**src/rtl/instr_fetch.sv**
```systemverilog
// Instruction-fetch stage: writable word-addressed instruction memory,
// program counter and instruction register. After a start pulse it walks
// addresses 0..len-1 once, one word per non-stalled cycle, then halts.
// Whenever no real word is being presented, the stage shows an all-zero NOP.
module instr_fetch #(
    parameter int IMEM_DEPTH = 64,
    parameter int AW         = 6
) (
    input  logic          clk,
    input  logic          rst,
    input  logic          imem_we,
    input  logic [AW-1:0] imem_waddr,
    input  logic [31:0]   imem_wdata,
    input  logic [AW:0]   prog_len,
    input  logic          start,
    input  logic          stall,
    output logic [31:0]   instruction,
    output logic [31:0]   pc,
    output logic          valid,
    output logic          busy,
    output logic          done
);

    typedef enum logic [1:0] {
        S_IDLE  = 2'd0,
        S_FETCH = 2'd1,
        S_HALT  = 2'd2
    } state_t;

    state_t          state_q, state_d;

    // The index is one bit wider than an address so that a full-depth
    // program can reach index == IMEM_DEPTH without wrapping back to 0.
    logic [AW:0]     idx_q;
    logic [AW:0]     len_q;
    logic [31:0]     instr_q;
    logic [AW+2:0]   pc_q;
    logic            valid_q;
    logic            more_words;

    logic [31:0]     imem_q [IMEM_DEPTH];

    // True while the fetch index has not yet reached the latched length.
    assign more_words = (idx_q < len_q);

    // Memory write port; memory is deliberately left out of reset.
    always_ff @(posedge clk) begin
        if (imem_we) begin
            imem_q[imem_waddr] <= imem_wdata;
        end
    end

    // State register.
    always_ff @(posedge clk) begin
        if (rst) begin
            state_q <= S_IDLE;
        end else begin
            state_q <= state_d;
        end
    end

    // Next-state logic; stall freezes FETCH before the end-of-program test.
    always_comb begin
        state_d = state_q;
        case (state_q)
            S_IDLE, S_HALT: begin
                if (start) begin
                    state_d = (prog_len == '0) ? S_HALT : S_FETCH;
                end
            end
            S_FETCH: begin
                if (!stall && !more_words) begin
                    state_d = S_HALT;
                end
            end
            default: state_d = S_IDLE;
        endcase
    end

    // Status outputs decoded purely from the state register.
    always_comb begin
        busy = 1'b0;
        done = 1'b0;
        case (state_q)
            S_FETCH: busy = 1'b1;
            S_HALT:  done = 1'b1;
            default: begin
                busy = 1'b0;
                done = 1'b0;
            end
        endcase
    end

    // Datapath: length latch, fetch index, and the instruction register,
    // which doubles as the registered read port of the memory (so a
    // same-edge write to the fetched address returns the old word).
    always_ff @(posedge clk) begin
        if (rst) begin
            idx_q   <= '0;
            len_q   <= '0;
            instr_q <= 32'h0000_0000;
            pc_q    <= '0;
            valid_q <= 1'b0;
        end else begin
            case (state_q)
                S_IDLE, S_HALT: begin
                    if (start) begin
                        len_q <= prog_len;
                        idx_q <= '0;
                    end
                end
                S_FETCH: begin
                    if (!stall) begin
                        if (more_words) begin
                            instr_q <= imem_q[idx_q[AW-1:0]];
                            pc_q    <= {idx_q, 2'b00};
                            valid_q <= 1'b1;
                            idx_q   <= idx_q + {{AW{1'b0}}, 1'b1};
                        end else begin
                            // Leaving for HALT: present NOP, keep last pc.
                            instr_q <= 32'h0000_0000;
                            valid_q <= 1'b0;
                        end
                    end
                end
                default: begin
                    instr_q <= 32'h0000_0000;
                    valid_q <= 1'b0;
                end
            endcase
        end
    end

    assign instruction = instr_q;
    assign pc          = {{(32-AW-3){1'b0}}, pc_q};
    assign valid       = valid_q;

endmodule

```
**config.mk**
```make
export PLATFORM = ihp-sg13g2
export DESIGN_NAME = instr_fetch
export DESIGN_NICKNAME = d
export VERILOG_FILES = /design/src/rtl/instr_fetch.sv
export SDC_FILE = /design/constraint.sdc
export NUM_CORES = 2
export LEC_CHECK = 0
export BUFFER_PORTS_ARGS = -buffer_cell sg13g2_buf_2
export CORE_MARGIN = 20
export CORE_UTILIZATION = 60
export DETAILED_ROUTE_END_ITERATION = 10
export PLACE_DENSITY = 0.8
export SLEW_MARGIN = 20
export SYNTH_ARGS = -nofsm -noshare
export SYNTH_HDL_FRONTEND = slang
export SYNTH_SLANG_ARGS = --single-unit
```
**constraint.sdc**
```tcl
create_clock -name clk -period 3.3 [get_ports clk]
set_clock_uncertainty 0.2 [all_clocks]
set_input_delay 0.66 -clock clk [delete_from_list [all_inputs] [get_ports clk]]
set_output_delay 0.66 -clock clk [all_outputs]
set_load 0.02 [all_outputs]
```
==> out/qor.yml <==
die_h_um: 586
period_share_pct: 82.2
syn_avg_cell_area_um2: 28.6
grt_max_degree: 17
crit_arrival_ns: 2.82
io_pins: 117
yosys_warnings: 1
layout_common_cells: "2,115 x mux2_1, 2,110 x dfrbpq_1, 2,110 x tiehi, 761 x buf_1, 534 x mux4_1"
crit_path_top_delay_cell: "nor2_1"
track_usage_pct: 14.0
setup_viol: 0
clock-sinks: 2110
wl_metal4_mm: 14.7
grt_overflow: 0
ff2ff_setup_slack_ns: 0.59
synth.distinct_cells: 38
endpoint_kind: "flop"
layout.cells.non_filler: 9061
viasPerCell: 6.48
core_area_um2: 295000
wl_per_cell_um: 42.3
cp_num_buf_inv: 2
max_stage_delay_ns: 0.64
tap_cells: 0
ir_drop_v: 0.00776
cp_top_family: "simple AND/OR/NAND/NOR gates"
clock_latency_ns: 0.45
critPathMaxFanout: 8
status: "complete, but fails checks"
postCtsSetupRepairBufs: 0
cts_tree: "built"
first_pass_iters: 5
first_global_vias: 62200
grt_pass1_wl_mm: 546
dr_total_vias: 58700
final_common_cell: "mux2_1"
antenna_found_initial: 10
place_inst: 8688
fin_nets: 9085
cts_resized: 0
power_density_nw_per_um2: 328
dr.max_layer_used: "Metal5"
drive_gt1_share_pct: 7.75
violations: "max-fanout violations"
wl_metal3_mm: 172
placement.io_buffers: 91
required_ns: 3.40
hpwl_mm: 285
initial_utilization_pct: 60.7
drtIter0Drc: 3557
hp-class: "reg2reg"
nFillCells: 11300
tightest_slew_ns: 1.10
seq_area_frac_synth_pct: 57.7
slew_violations: 0
clk_pin_slew_ns: 0.02
num_rows: 143
fin_ws_ns: 0.587
hold_buffers: 0
drc_errors: 0
wl_metal2_mm: 196
dpl_worst_slack_ns: 0.379
area_growth_pct: 17.2
drt_wl_total_mm: 383
hold_viol: 0
rsz0062_at_grt: "no"
die_w_um: 586
clockRootBuffer: "buf_16"
critPathLaunchType: "flop"
postRouteAntennaNets: 0
numCtsBuffers: 345
critical_path.cell_chain: "nor2_1, buf_2, buf_1, a22oi_1, a21oi_1, nor4_1, o21ai_1"
max_freq_mhz: 369
fanout_violations: 1
syn-instance-count: 6264
synth.cell_area_um2: 179000
fin_crit_ns: 2.71
p_leak_nw: 6970
die_area_um2: 344000
cap_violations: 0
relSlewSlack_pct: 56.3
worstSetupPathType: "reg2reg"
clock_path_buffers: 4
htreeDepth: 6
synth_seq_cells: 2110
gp_congestion: 0.502
final.setup.tns_ns: 0
-- tightest hold or removal path, cell delays in order, from the launching register on --
cell and delay (ns):
dfrbpq_1 0.17, nand2_1 0.04, o21ai_1 0.04
-- cell usage after synthesis (all sizes together) --
library cell / number / area, um2
nand2b: 51 / 468
a22oi: 122 / 1320
inv: 13 / 76.2
tiehi: 1 / 7.26
nor2b: 27 / 252
and4: 3 / 43.5
or4: 2 / 29.0
nor3: 12 / 109
and3: 2 / 25.4
dfrbpq: 2110 / 103000
a221oi: 30 / 435
o21ai: 83 / 753
a21o: 4 / 52.6
or3: 2 / 25.4
and2: 18 / 163
mux2: 2115 / 38400
buf: 790 / 10300
nand4: 6 / 65.3
mux4: 534 / 20300
nand2: 94 / 686
or2: 7 / 63.5
tielo: 1 / 7.26
nand3: 22 / 200
nor2: 88 / 646
nand3b: 3 / 38.1
a21oi: 106 / 962
nor4: 18 / 218
-- layout make-up --
| class | instances | area [um2] | share of cell area (%) |
|---|---|---|---|
| antenna | 3 | 16.3 | 0.00778 |
| clock buffer | 369 | 16700 | 7.98 |
| clock inverter | 1 | 7.26 | 0.00346 |
| inverter | 13 | 76.2 | 0.0363 |
| multi-input combinational | 3349 | 65300 | 31.1 |
| sequential | 2110 | 103000 | 49.3 |
| tie | 2135 | 15500 | 7.39 |
| timing repair buffer | 1081 | 8820 | 4.21 |
-- power by group --
part | switching (mW) | internal (mW)
logic | 1.75 | 2.48
clock network | 8.05 | 16.3
registers | 1.20 | 39.0
-- cells by family (layout without fill, tap and decap cells) --
kind of cell	count (synthesis)	in the layout	synth area share (%)
AND/OR/NAND/NOR	355	355	1.69
flip-flops	2110	2110	57.7
other	2	2138	0.00811
buffers and inverters	803	1464	5.78
AO/OA/AOI/OAI	345	345	1.97
multiplexers	2649	2649	32.8
-- metrics by stage --
stage	power (mW)	hold slack, ns	area (um2)	utilization, %
global placement	44.3	0.0750	193000	65.4
floorplan	43.3	0.0755	194000	-
CTS	68.5	0.0182	210000	71.1
detailed placement	44.5	0.0777	193000	65.4
finish	68.8	0.0817	210000	71.1
global route	70.1	0.0209	210000	71.1
-- sequential cells by signal (all words and copies together) (netlist names), named ones only --
| name | cells |
|---|---|
| idx_q | 7 |
| imem_q | 2048 |
| instruction | 32 |
| len_q | 7 |
| pc_q | 7 |
| state_q | 2 |
| valid | 1 |
-- routing by layer --
| layer | global-route usage [%] | vias to the layer above |
|---|---|---|
| Metal4 | 0.815 | 36 |
| Metal2 | 33.1 | 28500 |
| Metal5 | 0.0381 | - |
| Metal1 | - | 28800 |
| Metal3 | 23.0 | 1438 |
-- worst paths after layout --
kind                                                     end                    startpoint  depth (start not counted)
worst max-delay path            instruction[19]$_SDFFE_PP0P_                          flop                          7
worst min-delay path            instruction[14]$_SDFFE_PP0P_  instruction[14]$_SDFFE_PP0P_                          2
worst max register to register  instruction[19]$_SDFFE_PP0P_                          flop                          7
worst min register to register  instruction[14]$_SDFFE_PP0P_  instruction[14]$_SDFFE_PP0P_                          2
Note: power is estimated with default switching activity, not from simulation.
